File: config.mk
export PLATFORM = asap7
export DESIGN_NAME = cpu_clock_controller
export DESIGN_NICKNAME = d
export VERILOG_FILES = /design/src/rtl/cpu_clock_controller.sv
export SDC_FILE = /design/constraint.sdc
export NUM_CORES = 1
export LEC_CHECK = 0
export BUFFER_PORTS_ARGS = -buffer_cell BUFx2_ASAP7_75t_R
export CAP_MARGIN = 20
export CORE_UTILIZATION = 60
export CORNER = TC
export CTS_BUF_LIST = BUFx16f_ASAP7_75t_R
export CTS_CLUSTER_SIZE = 25
export DETAILED_ROUTE_END_ITERATION = 12
export GPL_TIMING_DRIVEN = 0
export PLACE_DENSITY = 0.82
export SETUP_SLACK_MARGIN = 2.0
export SLEW_MARGIN = 25
export SYNTH_ARGS = -nofsm -noshare
export SYNTH_HDL_FRONTEND = slang
export SYNTH_SLANG_ARGS = --single-unit
File: constraint.sdc
# times in ps, capacitances in fF
create_clock -name clk -period 740 [get_ports clk]
set_clock_uncertainty 5 [all_clocks]
set_input_delay 37 -clock clk [delete_from_list [all_inputs] [get_ports clk]]
set_output_delay 37 -clock clk [all_outputs]
set_load 0.5 [all_outputs]
File: src/rtl/cpu_clock_controller.sv
// cpu_clock_controller: board-clock-domain clock-enable generator for the
// microprogrammed processor. Produces one-cycle cpu_ce pulses in stop, run,
// single-step and burst modes from a runtime-loadable prescaler, parks the
// processor on HALT, and counts issued pulses for the display.
module cpu_clock_controller #(
    parameter int DIV_WIDTH       = 24,
    parameter int DEFAULT_DIV     = 2000000,
    parameter int DEBOUNCE_CYCLES = 240000,
    parameter int DEBOUNCE_WIDTH  = 18
) (
    input  logic                 clk,
    input  logic                 reset,
    input  logic [1:0]           mode,
    input  logic [DIV_WIDTH-1:0] div_value,
    input  logic                 load_div,
    input  logic                 step_btn,
    input  logic [7:0]           burst_count,
    input  logic                 halt,
    output logic                 cpu_ce,
    output logic                 cpu_clk_out,
    output logic [2:0]           state,
    output logic [15:0]          tick_count
);

    typedef enum logic [2:0] {
        S_IDLE   = 3'd0,
        S_RUN    = 3'd1,
        S_STEP   = 3'd2,
        S_BURST  = 3'd3,
        S_HALTED = 3'd4
    } state_t;

    localparam logic [1:0] MODE_STOP  = 2'b00;
    localparam logic [1:0] MODE_RUN   = 2'b01;
    localparam logic [1:0] MODE_STEP  = 2'b10;
    localparam logic [1:0] MODE_BURST = 2'b11;

    localparam logic [DIV_WIDTH-1:0]      DIV_RESET = DIV_WIDTH'(DEFAULT_DIV);
    localparam logic [DIV_WIDTH-1:0]      DIV_ONE   = DIV_WIDTH'(1);
    localparam logic [DEBOUNCE_WIDTH-1:0] DB_LAST   = DEBOUNCE_WIDTH'(DEBOUNCE_CYCLES - 1);

    state_t                  cur_state;
    state_t                  nxt_state;
    logic [DIV_WIDTH-1:0]    div_reg;
    logic [DIV_WIDTH-1:0]    presc;
    logic                    presc_wrap;
    logic                    tick;
    logic [1:0]              sync_ff;
    logic                    btn_sync;
    logic                    db_level;
    logic                    db_prev;
    logic [DEBOUNCE_WIDTH-1:0] db_cnt;
    logic                    step_req;
    logic [7:0]              remaining;
    logic [7:0]              rem_nxt;
    logic                    ce_nxt;

    assign state = cur_state;

    // Divide register: a zero ratio is clamped to one so the prescaler never stalls.
    always_ff @(posedge clk) begin
        if (reset)
            div_reg <= DIV_RESET;
        else if (load_div)
            div_reg <= (div_value == '0) ? DIV_ONE : div_value;
    end

    // Wrap compare uses >= so a ratio shrunk below the current count recovers at once.
    assign presc_wrap = (presc >= (div_reg - DIV_ONE));
    // The load cycle never ticks: the restarted prescaler owns the next pulse.
    assign tick       = presc_wrap && !load_div;

    // Free-running prescaler, restarted by reset or a ratio load.
    always_ff @(posedge clk) begin
        if (reset || load_div)
            presc <= '0;
        else if (presc_wrap)
            presc <= '0;
        else
            presc <= presc + DIV_ONE;
    end

    // Two-flop synchroniser for the asynchronous push-button.
    always_ff @(posedge clk) begin
        if (reset)
            sync_ff <= 2'b00;
        else
            sync_ff <= {sync_ff[0], step_btn};
    end

    assign btn_sync = sync_ff[1];

    // Debounce: the level follows the input only after a full run of disagreeing cycles.
    always_ff @(posedge clk) begin
        if (reset) begin
            db_level <= 1'b0;
            db_cnt   <= '0;
        end else if (btn_sync == db_level) begin
            db_cnt <= '0;
        end else if (db_cnt == DB_LAST) begin
            db_level <= btn_sync;
            db_cnt   <= '0;
        end else begin
            db_cnt <= db_cnt + 1'b1;
        end
    end

    // Delayed debounced level for rising-edge detection.
    always_ff @(posedge clk) begin
        if (reset)
            db_prev <= 1'b0;
        else
            db_prev <= db_level;
    end

    assign step_req = db_level && !db_prev;

    // Next-state and pulse decision; halt outranks mode exits, which outrank ticks.
    always_comb begin
        nxt_state = cur_state;
        rem_nxt   = remaining;
        ce_nxt    = 1'b0;
        if (halt && (cur_state != S_HALTED)) begin
            nxt_state = S_HALTED;
        end else begin
            case (cur_state)
                S_IDLE: begin
                    if (mode == MODE_RUN) begin
                        nxt_state = S_RUN;
                    end else if (step_req && (mode == MODE_STEP)) begin
                        nxt_state = S_STEP;
                    end else if (step_req && (mode == MODE_BURST) && (burst_count != 8'd0)) begin
                        nxt_state = S_BURST;
                        rem_nxt   = burst_count;
                    end
                end
                S_RUN: begin
                    if (mode != MODE_RUN)
                        nxt_state = S_IDLE;
                    else if (tick)
                        ce_nxt = 1'b1;
                end
                S_STEP: begin
                    ce_nxt    = 1'b1;
                    nxt_state = S_IDLE;
                end
                S_BURST: begin
                    if (remaining == 8'd0) begin
                        nxt_state = S_IDLE;
                    end else if (tick) begin
                        ce_nxt  = 1'b1;
                        rem_nxt = remaining - 8'd1;
                        if (remaining == 8'd1)
                            nxt_state = S_IDLE;
                    end
                end
                S_HALTED: begin
                    if (!halt && (mode == MODE_STOP))
                        nxt_state = S_IDLE;
                end
                default: nxt_state = S_IDLE;
            endcase
        end
    end

    // State, burst counter and registered pulse outputs.
    always_ff @(posedge clk) begin
        if (reset) begin
            cur_state   <= S_IDLE;
            remaining   <= 8'd0;
            cpu_ce      <= 1'b0;
            cpu_clk_out <= 1'b0;
            tick_count  <= 16'd0;
        end else begin
            cur_state <= nxt_state;
            remaining <= rem_nxt;
            cpu_ce    <= ce_nxt;
            if (ce_nxt) begin
                cpu_clk_out <= ~cpu_clk_out;
                tick_count  <= tick_count + 16'd1;
            end
        end
    end

endmodule

File: asap7_excerpts/config.mk
# Excerpt of asap7/config.mk
# The design's config.mk overrides what is set with ?=.
export DONT_USE_CELLS          = *x1p*_ASAP7* *xp*_ASAP7*
export DONT_USE_CELLS          += SDF* ICG*
export IO_PLACER_H             ?= M4
export IO_PLACER_V             ?= M5
export PLACE_DENSITY ?= 0.60
export MIN_ROUTING_LAYER       ?= M2
export MIN_CLK_ROUTING_LAYER   ?= M4
export MAX_ROUTING_LAYER       ?= M7
File: asap7_excerpts/tech.lef
# Excerpt of asap7/lef/asap7_tech_1x_201209.lef
LAYER M1
  TYPE ROUTING ;
  DIRECTION VERTICAL ;
  PITCH 0.036 ;
  WIDTH 0.018 ;
END M1
LAYER M2
  TYPE ROUTING ;
  DIRECTION HORIZONTAL ;
  WIDTH 0.018 ;
  PITCH 0.045 0.036 ;
END M2
LAYER M3
  TYPE ROUTING ;
  DIRECTION VERTICAL ;
  PITCH 0.036 ;
  WIDTH 0.018 ;
END M3
LAYER M4
  TYPE ROUTING ;
  DIRECTION HORIZONTAL ;
  PITCH 0.048 ;
  WIDTH 0.024 ;
END M4
LAYER M5
  TYPE ROUTING ;
  DIRECTION VERTICAL ;
  PITCH 0.048 ;
  WIDTH 0.024 ;
END M5
LAYER M6
  TYPE ROUTING ;
  DIRECTION HORIZONTAL ;
  PITCH 0.064 ;
  WIDTH 0.032 ;
END M6
LAYER M7
  TYPE ROUTING ;
  DIRECTION VERTICAL ;
  PITCH 0.064 ;
  WIDTH 0.032 ;
  TYPE ROUTING ;
  DIRECTION VERTICAL ;
END M7
# Excerpt of asap7/lef/asap7sc7p5t_28_R_1x_220121a.lef
SITE asap7sc7p5t
  CLASS CORE ;
  SIZE 0.054 BY 0.270 ;
END asap7sc7p5t
File: asap7_excerpts/setRC.tcl
# Excerpt of asap7/setRC.tcl
# Resistance in kohm and capacitance in fF, per um of wire. Final timing uses extracted values instead.
set_layer_rc -layer M2 -resistance 4.62311E-02 -capacitance 1.84542E-01
set_layer_rc -layer M3 -resistance 3.63251E-02 -capacitance 1.53955E-01
set_layer_rc -layer M4 -resistance 2.03083E-02 -capacitance 1.89434E-01
set_layer_rc -layer M5 -resistance 1.93005E-02 -capacitance 1.71593E-01
set_layer_rc -layer M6 -resistance 1.18619E-02 -capacitance 1.76146E-01
set_layer_rc -layer M7 -resistance 1.25311E-02 -capacitance 1.47030E-01
set_wire_rc -signal -resistance 3.23151E-02 -capacitance 1.73323E-01
set_wire_rc -clock -resistance 5.13971E-02 -capacitance 1.44549E-01
File: asap7_excerpts/cells.lib
/* Parts of the Liberty data used for synthesis and timing (excerpt, values as in the source). It
   holds, for a selection of cell families, the type with the most total area after synthesis of the
   first run. Some cells of the worst setup path after synthesis of the first run are included.
   Delay tables are given for some arcs of that path. The other tables are samples, cut to their
   first index points. Units and nominal conditions, the same in each file, are given once.
   Everything else is left out. */
/* asap7/lib/NLDM/asap7sc7p5t_SEQ_RVT_TT_nldm_220123.lib */
library (asap7sc7p5t_SEQ_RVT_TT_nldm_220123) {
  delay_model : table_lookup;
  capacitive_load_unit (1,ff);
  leakage_power_unit : "1pW";
  time_unit : "1ps";
  voltage_unit : "1V";
  input_threshold_pct_fall : 50;
  input_threshold_pct_rise : 50;
  nom_temperature : 25;
  nom_voltage : 0.7;
  output_threshold_pct_fall : 50;
  output_threshold_pct_rise : 50;
  slew_lower_threshold_pct_fall : 10;
  slew_lower_threshold_pct_rise : 10;
  slew_upper_threshold_pct_fall : 90;
  slew_upper_threshold_pct_rise : 90;
  operating_conditions (PVT_0P7V_25C) {
    process : 1;
    temperature : 25;
    voltage : 0.7;
  }
  lu_table_template (delay_template_7x7) {
    variable_1 : input_net_transition;
    variable_2 : total_output_net_capacitance;
  }
  power_lut_template (passive_power_template_7x1) {
    variable_1 : input_transition_time;
  }
  cell (DFFHQNx1_ASAP7_75t_R) {
    area : 0.2916;
    leakage_power () {
      value : 229.737;
    }
    pin (QN) {
      direction : output;
      function : "IQN";
      max_capacitance : 46.08;
      timing () {
        related_pin : "CLK";
        timing_sense : non_unate;
        timing_type : rising_edge;
        cell_fall (delay_template_7x7) {
          index_1 ("5, 10, 20, 40, 80, 160, 320");
          index_2 ("0.72, 1.44, 2.88, 5.76, 11.52, 23.04, 46.08");
          values ( \
            "45.3965, 50.6291, 58.9449, 71.3712, 92.0028, 130.155, 205.035", \
            "47.1353, 52.3665, 60.6831, 73.1098, 93.7363, 131.906, 206.78", \
            "50.4067, 55.6394, 63.9543, 76.3841, 97.0178, 135.181, 210.049", \
            "56.0443, 61.2689, 69.5821, 82.014, 102.663, 140.816, 215.688", \
            "63.7522, 69.0054, 77.3232, 89.7627, 110.403, 148.556, 223.446", \
            "74.2208, 79.4393, 87.7537, 100.194, 120.85, 159.017, 233.905", \
            "88.24, 93.4425, 101.744, 114.199, 134.848, 173.039, 247.907" \
          );
        }
      }
    }
    pin (CLK) {
      direction : input;
      capacitance : 0.474736;
      internal_power () {
        when : "(!D * !QN)";
        fall_power (passive_power_template_7x1) {
          index_1 ("5, 10, 20");
          values ( \
            "0.573837, 0.570405, 0.564506" \
          );
        }
      }
    }
    pin (D) {
      direction : input;
      capacitance : 0.558822;
    }
    ff (IQN,IQNN) {
      clocked_on : "CLK";
      next_state : "!D";
    }
  }
}
/* asap7/lib/NLDM/asap7sc7p5t_SIMPLE_RVT_TT_nldm_211120.lib.gz */
library (asap7sc7p5t_SIMPLE_RVT_TT_nldm_211120) {
  lu_table_template (delay_template_7x7_x1) {
    variable_1 : input_net_transition;
    variable_2 : total_output_net_capacitance;
  }
  cell (AND3x1_ASAP7_75t_R) {
    area : 0.08748;
    leakage_power () {
      value : 100.76;
    }
    pin (Y) {
      direction : output;
      function : "(A * B * C)";
      max_capacitance : 46.08;
      timing () {
        related_pin : "C";
        timing_sense : positive_unate;
        timing_type : combinational;
        cell_rise (delay_template_7x7_x1) {
          index_1 ("5, 10, 20, 40, 80, 160, 320");
          index_2 ("0.72, 1.44, 2.88, 5.76, 11.52, 23.04, 46.08");
          values ( \
            "23.3016, 27.0503, 33.5195, 45.324, 68.1895, 113.614, 204.341", \
            "24.2844, 28.0267, 34.4878, 46.3021, 69.1707, 114.61, 205.326", \
            "26.0358, 29.7683, 36.2138, 48.0218, 70.8849, 116.319, 207.043", \
            "28.9377, 32.7618, 39.3041, 51.1692, 74.0579, 119.489, 210.214", \
            "33.3822, 37.2865, 43.9505, 56.0574, 79.0223, 124.483, 215.224", \
            "39.6781, 43.7865, 50.6245, 62.7533, 85.8418, 131.498, 222.377", \
            "48.1156, 52.6303, 59.9047, 72.4038, 95.6326, 141.312, 232.267" \
          );
        }
      }
    }
    pin (A) {
      direction : input;
      capacitance : 0.589755;
    }
    pin (B) {
      direction : input;
      capacitance : 0.553015;
    }
    pin (C) {
      direction : input;
      capacitance : 0.55229;
    }
  }
  cell (NAND2x1_ASAP7_75t_R) {
    area : 0.08748;
    leakage_power () {
      value : 91.2355;
    }
    pin (Y) {
      direction : output;
      function : "(!A) + (!B)";
      max_capacitance : 46.08;
    }
    pin (A) {
      direction : input;
      capacitance : 0.990183;
    }
    pin (B) {
      direction : input;
      capacitance : 0.990331;
    }
  }
  cell (OR5x1_ASAP7_75t_R) {
    area : 0.11664;
    pin (Y) {
      direction : output;
      function : "(A) + (B) + (C) + (D) + (E)";
      max_capacitance : 46.08;
      timing () {
        related_pin : "E";
        timing_sense : positive_unate;
        timing_type : combinational;
        cell_fall (delay_template_7x7_x1) {
          index_1 ("5, 10, 20, 40, 80, 160, 320");
          index_2 ("0.72, 1.44, 2.88, 5.76, 11.52, 23.04, 46.08");
          values ( \
            "45.4282, 49.9858, 57.2298, 69.0952, 89.6148, 127.793, 202.651", \
            "46.5301, 51.051, 58.3369, 70.1981, 90.7104, 128.885, 203.747", \
            "48.4148, 52.9409, 60.2208, 72.0801, 92.6114, 130.787, 205.631", \
            "51.6454, 56.1852, 63.4548, 75.3126, 95.836, 134.026, 208.878", \
            "56.4926, 61.1164, 68.4875, 80.4544, 101.062, 139.182, 214.048", \
            "62.7173, 67.5539, 75.1443, 87.3886, 108.389, 146.953, 221.826", \
            "71.0968, 76.2651, 84.3625, 97.1768, 118.579, 157.382, 232.573" \
          );
        }
      }
    }
    pin (A) {
      direction : input;
      capacitance : 0.516661;
    }
    pin (B) {
      direction : input;
      capacitance : 0.469667;
    }
    pin (C) {
      direction : input;
      capacitance : 0.468006;
    }
    pin (D) {
      direction : input;
      capacitance : 0.468636;
    }
    pin (E) {
      direction : input;
      capacitance : 0.505944;
    }
  }
}
[Word-level counts from Yosys, hierarchy flattened]
Cells that the tools add are included.
Storage, ports and cells
  bits in registers: 99
  bits of input ports: 39
  logic and storage cells: 94
  output and inout port bits: 21
Operators by class
  equality and inequality tests: 27
  order comparisons: 1
  add/sub/neg operators: 5
  reductions and logical operators: 24
  mux-type cells: 22
  bitwise logic cells: 3
Operators with widths (count)
  $mux W8: 5
  $mux W3: 9
  $add A24 B1 Y24 const B: 1
  $ge A24 B24 Y1: 1
  $logic_not A24 Y1: 1
  $mux W24: 1
  $sub A24 B1 Y24 const B: 1
  $add A18 B1 Y18 const B: 1
  $eq A18 B18 Y1 const B: 1
  $add A16 B1 Y16 const B: 1
  $pmux W8 S2: 1
  $ne A3 B3 Y1 const B: 5
  $ne A2 B2 Y1 const B: 7
  $ne A4 B4 Y1 const B: 3
  $pmux W3 S4: 1
  $reduce_and A5 Y1: 2
  $eq A8 B1 Y1 const B: 1
  $logic_not A8 Y1: 1
  $reduce_bool A8 Y1: 1
  $sub A8 B1 Y8 const B: 1
  $logic_and A1 B1 Y1: 7
  $reduce_and A7 Y1: 1
  $eq A3 B2 Y1 const B: 2
  $ne A5 B5 Y1 const B: 1
  other kinds (17): 26

[Longest topological paths before layout]
Gate-level depths: netlist of the first run.
  depth in word-level cells: 9
  mapped depth: 13
  mapped depth without buffers: 10

[Worst setup path after synthesis of the first run]
OpenSTA, ideal clock, no wires.
  path type: register to register
  start point: register presc[3]
  end point: register presc[23]
  path slack: 226.6 ps
  data required time: 714.7 ps
  cell stages (with the launch flop): 11
  setup time: 20.3 ps
  path buffers: 0
  arrival: 488.1 ps
  clock period less this slack: 513.4 ps
  path through: DFFHQNx1 > OR5x1 > OR5x1 > OR3x1 > OR5x1 > OR3x1 > OR3x1 > OR3x1 > OR2x2 > OAI21x1 > AND3x1
Between the ends
  word-level cells in the longest chain between the ends: 2
  elaborated cells between the ends (all ways): 3
  classes of those cells: add/sub: 1; order compare: 1; reduce/logical: 1
Ends and longest elaborated chain
  start, declared: RTL line 45  | logic [DIV_WIDTH-1:0] presc;
  start signal, assigned: RTL line 80  | presc <= presc + DIV_ONE;
  $ge A24 B24 Y1: RTL line 69  | assign presc_wrap = (presc >= (div_reg - DIV_ONE));
  $reduce_or A2 Y1 (no source line)
Several ways; a longest one is shown, not always the timed one.
A chain may end at the register's enable or synchronous reset.

[Worst setup path in the final report of the first run]
  start point: register div_reg[0]
  end point: register remaining[0]
Between the ends
  word-level cells in the longest chain between the ends: 5
Ends and longest elaborated chain
  start, declared: RTL line 44  | logic [DIV_WIDTH-1:0] div_reg;
  start signal, assigned: RTL line 65  | div_reg <= (div_value == '0) ? DIV_ONE : div_value;
  $sub A24 B1 Y24: RTL line 69
  $ge A24 B24 Y1: RTL line 69
  $logic_and A1 B1 Y1: RTL line 71  | assign tick = presc_wrap && !load_div;
  $ne A2 B2 Y1 (no source line)
  $reduce_and A7 Y1 (no source line)
  end signal, assigned: RTL line 176  | remaining <= rem_nxt;
  end, declared: RTL line 54  | logic [7:0] remaining;
No other way between the ends.

[Cells and area after synthesis of the first run, for the excerpt's cell types]
Instances and area
  DFFHQNx1: count 99, area of all instances 28.868 µm²
  NAND2x1: count 69, area of all instances 6.036 µm²
  AND3x1: count 55, area of all instances 4.811 µm²
  OR5x1: count 12, area of all instances 1.400 µm²
  types not in the excerpt (29): count 497, area of all instances 49.718 µm²
  total: count 732, area of all instances 90.833 µm²

[Cell delays on the worst setup path before layout of the first run]
OpenSTA, ideal clock, no wires.
Start of the path
  path type: register to register
  clock arrival at the launching flip-flop: 0.0 ps
Arc by arc
  DFFHQNx1: timing arc CLK -> QN, edges rise -> fall, input transition 0.0 ps, fanout 7, load 4.10 fF, cell delay 62.5 ps, output arrival 62.5 ps
  OR5x1: timing arc D -> Y, edges fall -> fall, input transition 42.7 ps, fanout 5, load 3.52 fF, cell delay 66.2 ps, output arrival 128.7 ps
  OR5x1: timing arc E -> Y, edges fall -> fall, input transition 35.9 ps, fanout 4, load 2.60 fF, cell delay 61.4 ps, output arrival 190.1 ps
  OR3x1: timing arc C -> Y, edges fall -> fall, input transition 29.9 ps, fanout 5, load 3.39 fF, cell delay 44.4 ps, output arrival 234.4 ps
  OR5x1: timing arc E -> Y, edges fall -> fall, input transition 29.8 ps, fanout 4, load 3.01 fF, cell delay 62.3 ps, output arrival 296.8 ps
  OR3x1: timing arc C -> Y, edges fall -> fall, input transition 32.5 ps, fanout 4, load 2.60 fF, cell delay 41.9 ps, output arrival 338.7 ps
  OR3x1: timing arc C -> Y, edges fall -> fall, input transition 25.0 ps, fanout 4, load 2.60 fF, cell delay 40.5 ps, output arrival 379.2 ps
  OR3x1: timing arc C -> Y, edges fall -> fall, input transition 24.7 ps, fanout 3, load 2.05 fF, cell delay 38.1 ps, output arrival 417.3 ps
  OR2x2: timing arc B -> Y, edges fall -> fall, input transition 21.2 ps, fanout 4, load 3.56 fF, cell delay 32.5 ps, output arrival 449.8 ps
  OAI21x1: timing arc A2 -> Y, edges fall -> rise, input transition 18.8 ps, fanout 1, load 0.55 fF, cell delay 13.2 ps, output arrival 462.9 ps
  AND3x1: timing arc C -> Y, edges rise -> rise, input transition 20.1 ps, fanout 1, load 0.56 fF, cell delay 25.2 ps, output arrival 488.1 ps
End of the path
  arrival: 488.1 ps
  data required time: 714.7 ps
  path slack: 226.6 ps

==> impl_metrics.toml, run 1 <==
[outcome]
status = "complete, no violations"

[power_and_ir_drop]
pwr_density_cell_nw_per_um2 = 4041
comb_power_share = 0.165
seqPwrFrac = 0.419
swShare = 0.2626
clkPwrFrac = 0.416
p_switching_mw = 0.1079
power.leakage_nw = 92.23
internal-power_mw = 0.3028
ir_drop_v = 0.001593

[global_routing]
grt_pass1_vias = 6507
grt-ovfl-total = 0
grt_max_degree = 17
grt_use_total = 0.1088
grt_pass1_wl_um = 2985

[sta]
finalCritPeriodShare = 0.7474
fin_setup_tns_ps = 0
maxSlewViolCount = 0
slew_headroom = 0.7859
setup_viol = 0
hold_viol = 0
tightest_slew_ps = 68.51
fmax_ghz = 1.808
rsz0062_at_grt = "false"
finalCriticalPeriod_ps = 553.1

[worst_setup_path]
end_kind = "flop"
cp_data_required_time_ps = 779
r2r-start = "div_reg[0]"
startpoint_type = "flop"
crit_start = "div_reg[0]"
arrival_ps = 592
critPathMaxFanout = 10
critical_path_class = "flop to flop"

[logic_synthesis]
ys.flop_type = "DFFHQNx1"
synth_fp_nets = 771
synth_top_cell_area_share = 0.3178
ys_warn_count = 1
synthTopCellsByArea = "DFFHQNx1 (32%), NAND2x1 (6.6%), AND3x1 (5.3%)"
syn-cell-area_um2 = 90.83
syn_inst = 732
synth.largest_area_cell = "DFFHQNx1"
ys_async_sr_fraction = 0
avgSynthCellArea_um2 = 0.1241
synth_seq_area_share = 0.3178
synth_seq_cells = 99
synth_cell_type_count = 33

[clock_network]
root_buffer = "BUFx16f"
clock_path_buffers = 2
cts_setup_buffers = 0
cts_tree = "done"
cts_inserted_buffers = 9
htreeDepth = 3
clkLatencyLatePin_ps = 51
clk_pin_slew_worst_paths_ps = 12
clock-sinks = 99

[drt]
vias = 6843
routed_via_density = 7.637
antenna_left = 0
wl_per_cell_um = 2.037
drc = 0
drt_iter0_drc = 132
drt_wl_total_um = 1825
first_pass_iters = 4

[finish]
diodes = 0
syn_to_final_growth_pct = 11.89
n_fill_cell = 749
final_util = 0.6824
nets = 841
drive_gt1_frac = 0.3375
fin_cells = 896

[place]
numPortBuffers = 58
dp.cells = 880
gp_congestion = 0.5891
dp_hpwl_um = 1427

[floorplanning]
die_w_um = 14.30
start_util = 0.6099
ios = 60
die_h_um = 14.30
dieArea_um2 = 204.6
num_rows = 45
core_um2 = 148.9

[worst_hold_path]
min-delay-start = "div_value[1]"
min_path_type = "input pin to flop"

[run]
drv_cap = 0
==> routing by layer <==
metal	global-route usage	vias up	wire, µm	part of all wire
M7	0	-	0	0
M6	0	0	0	0
M5	0.02830	0	52	0.028
M4	0.03212	64	160	0.088
M3	0.2344	369	954	0.52
M2	0.2306	3673	657	0.36
M1	-	2737	-	-
==> Yosys cell counts, drive strengths merged (5+ instances only) <==
master / count
AND4: 22
OR3: 43
NAND2: 69
OR2: 39
AOI21: 14
AND3: 55
OR5: 12
INV: 66
AOI211: 11
NOR3: 5
NAND3: 8
XNOR2: 19
NOR2: 18
OA21: 21
OAI22: 7
AND2: 29
OR4: 22
XOR2: 11
OAI21: 24
AO221: 7
OA211: 32
AO21: 41
DFFHQN: 99
AND5: 5
BUF: 37
==> cell usage in the layout, fill, tap and decap left out, types with 11 or more instances in the layout <==
| cell | synthesis | routed |
|---|---|---|
| AOI211x1 | 11 | 11 |
| AND4x1 | 22 | 22 |
| INVx1 | 66 | 67 |
| NAND2x1 | 69 | 69 |
| XNOR2x2 | 18 | 18 |
| OR4x1 | 22 | 22 |
| BUFx16f | 0 | 11 |
| AOI21x1 | 14 | 14 |
| OR3x1 | 43 | 43 |
| NOR2x1 | 18 | 18 |
| OR5x1 | 12 | 12 |
| DFFHQNx1 | 99 | 99 |
| OAI21x1 | 24 | 24 |
| OR2x2 | 39 | 39 |
| AND2x2 | 29 | 29 |
| AO21x1 | 41 | 41 |
| BUFx2 | 37 | 96 |
| OA211x2 | 32 | 32 |
| XOR2x2 | 11 | 11 |
| AND3x1 | 55 | 55 |
| OA21x2 | 21 | 21 |
==> worst max-delay path, cell delays in order, from the launching register on <==
cell	delay, ps
DFFHQNx1	76
AND4x1	57
AND4x1	52
BUFx2	46
NAND3x1	23
AO21x1	30
AO211x2	25
OR4x1	47
OR3x1	38
AO31x2	38
AO21x1	28
BUFx2	35
OA221x2	41
==> final timing paths <==
kind                                endpoint  slack [ps]  cells past startpoint
worst min-delay path              div_reg[1]          10                      2
worst min register to register    sync_ff[1]          46                      1
worst max register to register  remaining[0]         187                     12
worst max-delay path            remaining[0]         187                     12
==> power groups by stage <==
stage	Clock, mW	Sequential, mW	Combinational [mW]
6_report	0.171	0.172	0.0679
5_1_grt	0.176	0.172	0.0707
4_1_cts	0.171	0.172	0.0675
3_5_place_dp	0	0.176	0.0672
3_3_place_gp	0	0.176	0.0660
2_1_floorplan	0	0.175	0.0558
==> layout make-up <==
class / instances / area, µm² / share of cell area
flip-flops and latches: 99 / 28.87 / 0.2840
repair buffers: 59 / 4.301 / 0.04232
inverters: 66 / 2.887 / 0.02840
multi-input cells: 530 / 56.38 / 0.5547
clock buffers: 11 / 3.528 / 0.03472
well taps: 90 / 2.624 / 0.02582
plain buffers: 37 / 2.697 / 0.02654
clock inverters: 4 / 0.3499 / 0.003443
==> through the flow <==
| stage | hold WS [ps] | total power [mW] | worst slack [ps] | instance area, µm² |
|---|---|---|---|---|
| global route | 7.510 | 0.4188 | 169.2 | 101.6 |
| CTS | 0.7587 | 0.4106 | 189.6 | 101.6 |
| floorplan | 38.05 | 0.2311 | 226.6 | 90.83 |
| finish | 9.524 | 0.4107 | 186.9 | 101.6 |
| detailed placement | 45.61 | 0.2434 | 192.1 | 97.69 |
| global placement | 46.17 | 0.2420 | 198.2 | 97.69 |
==> cell families after synthesis <==
logic type	Yosys count	synth area share
xor gates and xnor gates	30	0.05313
buffers and inverters	103	0.06148
adders and majority gates	2	0.002889
AOI/OAI and AO/OA	171	0.2268
and+or+nand+nor	327	0.3379
DFF	99	0.3178
==> timing repair <==
item                      CTS  global route
hold endpoints to repair    0             1
hold buffers                0             1
resized for setup           0             0
Power figures use the tool's default switching activity.
==> run 2, diff against run 1 <==
==> constraint.sdc (replaced) <==
# times in ps, capacitances in fF
create_clock -name clk -period 550 [get_ports clk]
set_clock_uncertainty 5 [all_clocks]
set_input_delay 27.5 -clock clk [delete_from_list [all_inputs] [get_ports clk]]
set_output_delay 27.5 -clock clk [all_outputs]
set_load 0.5 [all_outputs]
==> impl_metrics.toml, run 2 (synthesized netlist as in run 1, its figures left out) <==
[outcome]
status = "complete, no violations"

[power_and_ir_drop]
seqPwrFrac = 0.419
pwr_density_cell_nw_per_um2 = 5426
internal-power_mw = 0.4075
swShare = 0.2627
power.leakage_nw = 92.81
comb_power_share = 0.166
clkPwrFrac = 0.416
ir_drop_v = 0.002140
p_switching_mw = 0.1452

[run]
drv_cap = 0

[global_routing]
grt_pass1_vias = 6506
grt_pass1_wl_um = 2991
grt-ovfl-total = 0
grt_max_degree = 17
grt_use_total = 0.1090

[drt]
routed-wl-m3_um = 960
m2Wirelength_um = 671
routed_via_density = 7.719
drt_iter0_drc = 151
first_pass_iters = 4
drt_wl_total_um = 1838
vias = 6932
antenna_left = 0
wl_per_cell_um = 2.047
dr_wl_m4_um = 154
drc = 0

[finish]
nets = 843
syn_to_final_growth_pct = 12.17
fin_cells = 898
final_util = 0.6841
final_cell_mix = "BUFx2 (96), DFFHQNx1 (96), NAND2x1 (69), INVx1 (67), AND3x1 (55)"
seq_area_um2 = 28.91
multi_input_area_um2 = 56.41
drive_gt1_frac = 0.3453
final_area_um2 = 101.9
diodes = 0
n_fill_cell = 743

[worst_hold_path]
min_path_type = "input pin to flop"

[worst_setup_path]
cp_data_required_time_ps = 589
crit_chain = "AND4x2 -> AND4x2 -> BUFx3 -> NAND3x1 -> AO21x1 -> AO211x2 -> OR4x1 -> OR3x1 -> AO31x2 -> AO21x1 -> BUFx2 -> OA221x2"
end_kind = "flop"
crit_family = "simple AND/OR/NAND/NOR gates"
r2r-start = "div_reg[2]"
startpoint_type = "flop"
worst-path-buf-inv = 2
r2r_setup_slack_ps = 16
critPathMaxFanout = 10
crit_start = "div_reg[2]"
worstSetupEndpoint = "remaining[0]"
arrival_ps = 573
critPathSlowestCell = "DFFHQNx1"
slowest_delay_ps = 77
cp_num_cells = 12
r2r_cells = 12
r2r_end = "remaining[0]"
critical_path_class = "flop to flop"

[place]
numPortBuffers = 58
gp_congestion = 0.5891
dp_hpwl_um = 1427
placed_cell_area_um2 = 97.69
dp.cells = 880

[sta]
hold_viol = 0
rsz0062_at_grt = "false"
fin_setup_tns_ps = 0
setup_viol = 0
maxSlewViolCount = 0
tightest_slew_ps = 67.55
fmax_ghz = 1.873
fin_hold_ws_ps = 2.327
finalCriticalPeriod_ps = 533.8
finalCritPeriodShare = 0.9705
slew_headroom = 0.7889

[clock_network]
clk_pin_slew_worst_paths_ps = 14
cts_inserted_buffers = 9
clock_path_buffers = 2
clock-sinks = 99
clkLatencyLatePin_ps = 50
root_buffer = "BUFx16f"
cts_tree = "done"
htreeDepth = 3

[floorplanning]
dieArea_um2 = 204.6
die_w_um = 14.30
num_rows = 45
start_util = 0.6099
ios = 60
core_um2 = 148.9
die_h_um = 14.30
## run 2: layout make-up
type	count	area share
Clock inverter	4	0.003434
Buffer	37	0.02662
Multi-Input combinational cell	530	0.5537
Tap cell	90	0.02576
Timing Repair Buffer	61	0.04379
Clock buffer	11	0.03463
Sequential cell	99	0.2838
Inverter	66	0.02833
## run 2: how the worst min path moves through the flow
stage                           from          to  cells past startpoint
after floorplan             step_btn  sync_ff[0]                      1
after global placement      step_btn  sync_ff[0]                      2
after detailed placement  sync_ff[0]  sync_ff[1]                      1
after CTS                       halt    state[2]                      2
after global routing            halt    state[2]                      2
final                           halt    state[2]                      2
## run 2: power by group through the flow
stage               clock network (mW)  logic (mW)  registers (mW)
global route                     0.237      0.0953           0.231
global placement                     0      0.0888           0.237
CTS                              0.230      0.0911           0.232
detailed placement                   0      0.0904           0.237
floorplan                            0      0.0751           0.236
finish                           0.230      0.0916           0.231
## run 2: stage by stage
stage                     setup WS, ps  power [mW]
after global placement           8.205      0.3255
after CTS                        4.664      0.5528
after global routing             2.245      0.5638
after floorplan                  36.57      0.3108
after detailed placement         2.054      0.3274
final                            16.23      0.5528
## run 2: metal layers
layer,share of wire,global-route usage
M4,0.084,0.03231
M2,0.37,0.2310
M3,0.52,0.2340
M5,0.028,0.02910
M6,0,0
M7,0,0
## run 2: repair_timing
action,4_1_cts,5_1_grt
setup buffers,0,1
hold buffers,2,0
gates cloned,0,0
endpoints found under the setup margin,1,41
pin swaps,0,1
hold endpoints to repair,2,0
resized for setup,1,5
## run 2: worst register-to-register path: cells and delay by family (launching register included)
kind	cells	stage delay (ps)
flip-flops	1	77
AO/OA/AOI/OAI	5	165
buffers and inverters	2	70
AND/OR/NAND/NOR	5	210
==> run 3, diff against run 2 <==
--- a/config.mk
+++ b/config.mk
@@ -7,6 +7,7 @@
 export LEC_CHECK = 0
 export BUFFER_PORTS_ARGS = -buffer_cell BUFx2_ASAP7_75t_R
 export CAP_MARGIN = 20
+export CORE_ASPECT_RATIO = 1.4
 export CORE_UTILIZATION = 60
 export CORNER = TC
 export CTS_BUF_LIST = BUFx16f_ASAP7_75t_R
@@ -14,7 +15,7 @@
 export DETAILED_ROUTE_END_ITERATION = 12
 export GPL_TIMING_DRIVEN = 0
 export PLACE_DENSITY = 0.82
-export SETUP_SLACK_MARGIN = 2.0
+export SETUP_SLACK_MARGIN = 20.0
 export SLEW_MARGIN = 25
 export SYNTH_ARGS = -nofsm -noshare
 export SYNTH_HDL_FRONTEND = slang
==> impl_metrics.toml, run 3 (synthesized netlist as in run 1, its figures left out) <==
[worst_setup_path]
critical_path_class = "flop to flop"
cp_num_cells = 13
crit_chain = "BUFx2 -> AND3x2 -> AND4x2 -> BUFx4f -> AO21x1 -> AND4x1 -> NAND2x1 -> OR4x1 -> OR3x1 -> AO31x2 -> AO21x1 -> BUFx2 -> OA221x2"
startpoint_type = "flop"
critPathMaxFanout = 10
r2r-start = "div_reg[4]"
r2r_setup_slack_ps = 29
critPathSlowestCell = "DFFHQNx1"
r2r_end = "remaining[0]"
crit_family = "simple AND/OR/NAND/NOR gates"
worst-path-buf-inv = 3
crit_start = "div_reg[4]"
end_kind = "flop"
worstSetupEndpoint = "remaining[0]"
slowest_delay_ps = 49
r2r_cells = 13
cp_data_required_time_ps = 588
arrival_ps = 559

[finish]
final_cell_mix = "DFFHQNx1 (95), BUFx2 (94), NAND2x1 (69), INVx1 (66), AND3x1 (54)"
fin_cells = 924
nets = 852
drive_gt1_frac = 0.3582
layout_commonest_cell = "DFFHQNx1"
syn_to_final_growth_pct = 14.25
final_util = 0.6995
n_fill_cell = 755
diodes = 0

[floorplanning]
core_um2 = 148.4
dieArea_um2 = 205.3
ios = 60
die_w_um = 12.40
num_rows = 53
die_h_um = 16.56
start_util = 0.6122

[global_routing]
grt_pass1_vias = 6622
grt_max_degree = 21
grt_use_total = 0.1093
grt_pass1_wl_um = 2971
grt-ovfl-total = 0

[clock_network]
htreeDepth = 3
clock_path_buffers = 2
clkLatencyLatePin_ps = 50
clock-sinks = 99
cts_inserted_buffers = 9
clk_pin_slew_worst_paths_ps = 14
cts_tree = "done"
root_buffer = "BUFx16f"

[drt]
vias = 6810
dr_wl_m4_um = 150
m2Wirelength_um = 607
first_pass_iters = 3
drc = 0
routed_via_density = 7.370
antenna_left = 0
drt_wl_total_um = 1831
wl_per_cell_um = 1.982
drt_iter0_drc = 160
routed-wl-m3_um = 1030

[sta]
tightest_slew_ps = 76.39
finalCriticalPeriod_ps = 520.5
slew_headroom = 0.7613
finalCritPeriodShare = 0.9464
hold_viol = 0
setup_viol = 0
fmax_ghz = 1.921
rsz0062_at_grt = "true"
maxSlewViolCount = 0

[place]
numPortBuffers = 58
dp.cells = 896
gp_congestion = 0.5638
dp_hpwl_um = 1418

[power_and_ir_drop]
comb_power_share = 0.170
totalPowerFinal_mw = 0.5501
p_switching_mw = 0.1589
swShare = 0.2889
internal-power_mw = 0.3911
clkPwrFrac = 0.411
power.leakage_nw = 94.49
pwr_density_cell_nw_per_um2 = 5300
ir_drop_v = 0.003042
seqPwrFrac = 0.420

[run]
drv_cap = 0

[outcome]
status = "complete, no violations"

[worst_hold_path]
min_path_type = "input pin to flop"
[run 3: worst min path at each step]
stage,startpoint,end,cells after the start
2_1_floorplan,step_btn,sync_ff[0],1
3_3_place_gp,sync_ff[0],sync_ff[1],1
3_5_place_dp,sync_ff[0],sync_ff[1],1
4_1_cts,halt,state[2],2
5_1_grt,div_value[2],div_reg[2],2
6_report,halt,state[2],2
[run 3: area by class of cell]
cell class / instances / area [µm²] / area share
buffer: 37 / 2.770 / 0.02669
inverter: 66 / 2.887 / 0.02782
tap: 106 / 3.091 / 0.02978
clock inverter: 7 / 1.531 / 0.01475
clock buffer: 9 / 2.887 / 0.02782
multi-input combinational: 530 / 56.44 / 0.5438
sequential: 99 / 28.93 / 0.2787
timing repair buffer: 70 / 5.249 / 0.05058
[run 3: layer usage]
layer / GRT usage / vias to the layer above / part of all wire
M4: 0.03152 / 49 / 0.082
M5: 0.02642 / 0 / 0.023
M2: 0.2115 / 3672 / 0.33
M7: 0 / - / 0
M1: - / 2760 / -
M3: 0.2543 / 329 / 0.56
M6: 0 / 0 / 0
[run 3: stage by stage]
stage | worst slack (ps) | TNS (ps) | hold WS (ps) | area, µm²
2_1_floorplan | 36.57 | 0 | 28.55 | 90.83
3_3_place_gp | -1.075 | -1.932 | 44.46 | 98.15
3_5_place_dp | -6.912 | -36.32 | 44.30 | 98.15
4_1_cts | 20.07 | 0 | 2.128 | 103.1
5_1_grt | 15.74 | 0 | 2.028 | 103.8
6_report | 29.47 | 0 | 4.105 | 103.8
[run 3: what timing repair did]
| action | 4_1_cts | 5_1_grt |
|---|---|---|
| hold buffers | 2 | 0 |
| hold endpoints to repair | 2 | 0 |
| setup endpoints to repair | 45 | 36 |
| gates resized for setup | 9 | 3 |
| pin swaps | 1 | 3 |
| setup buffers | 3 | 7 |
[run 3: power by group through the flow]
stage	Clock [mW]	Sequential [mW]	Combinational, mW
final	0.226	0.231	0.0934
after global routing	0.233	0.231	0.0972
after CTS	0.226	0.231	0.0916
after detailed placement	0	0.237	0.0905
after global placement	0	0.237	0.0889
after floorplan	0	0.236	0.0751
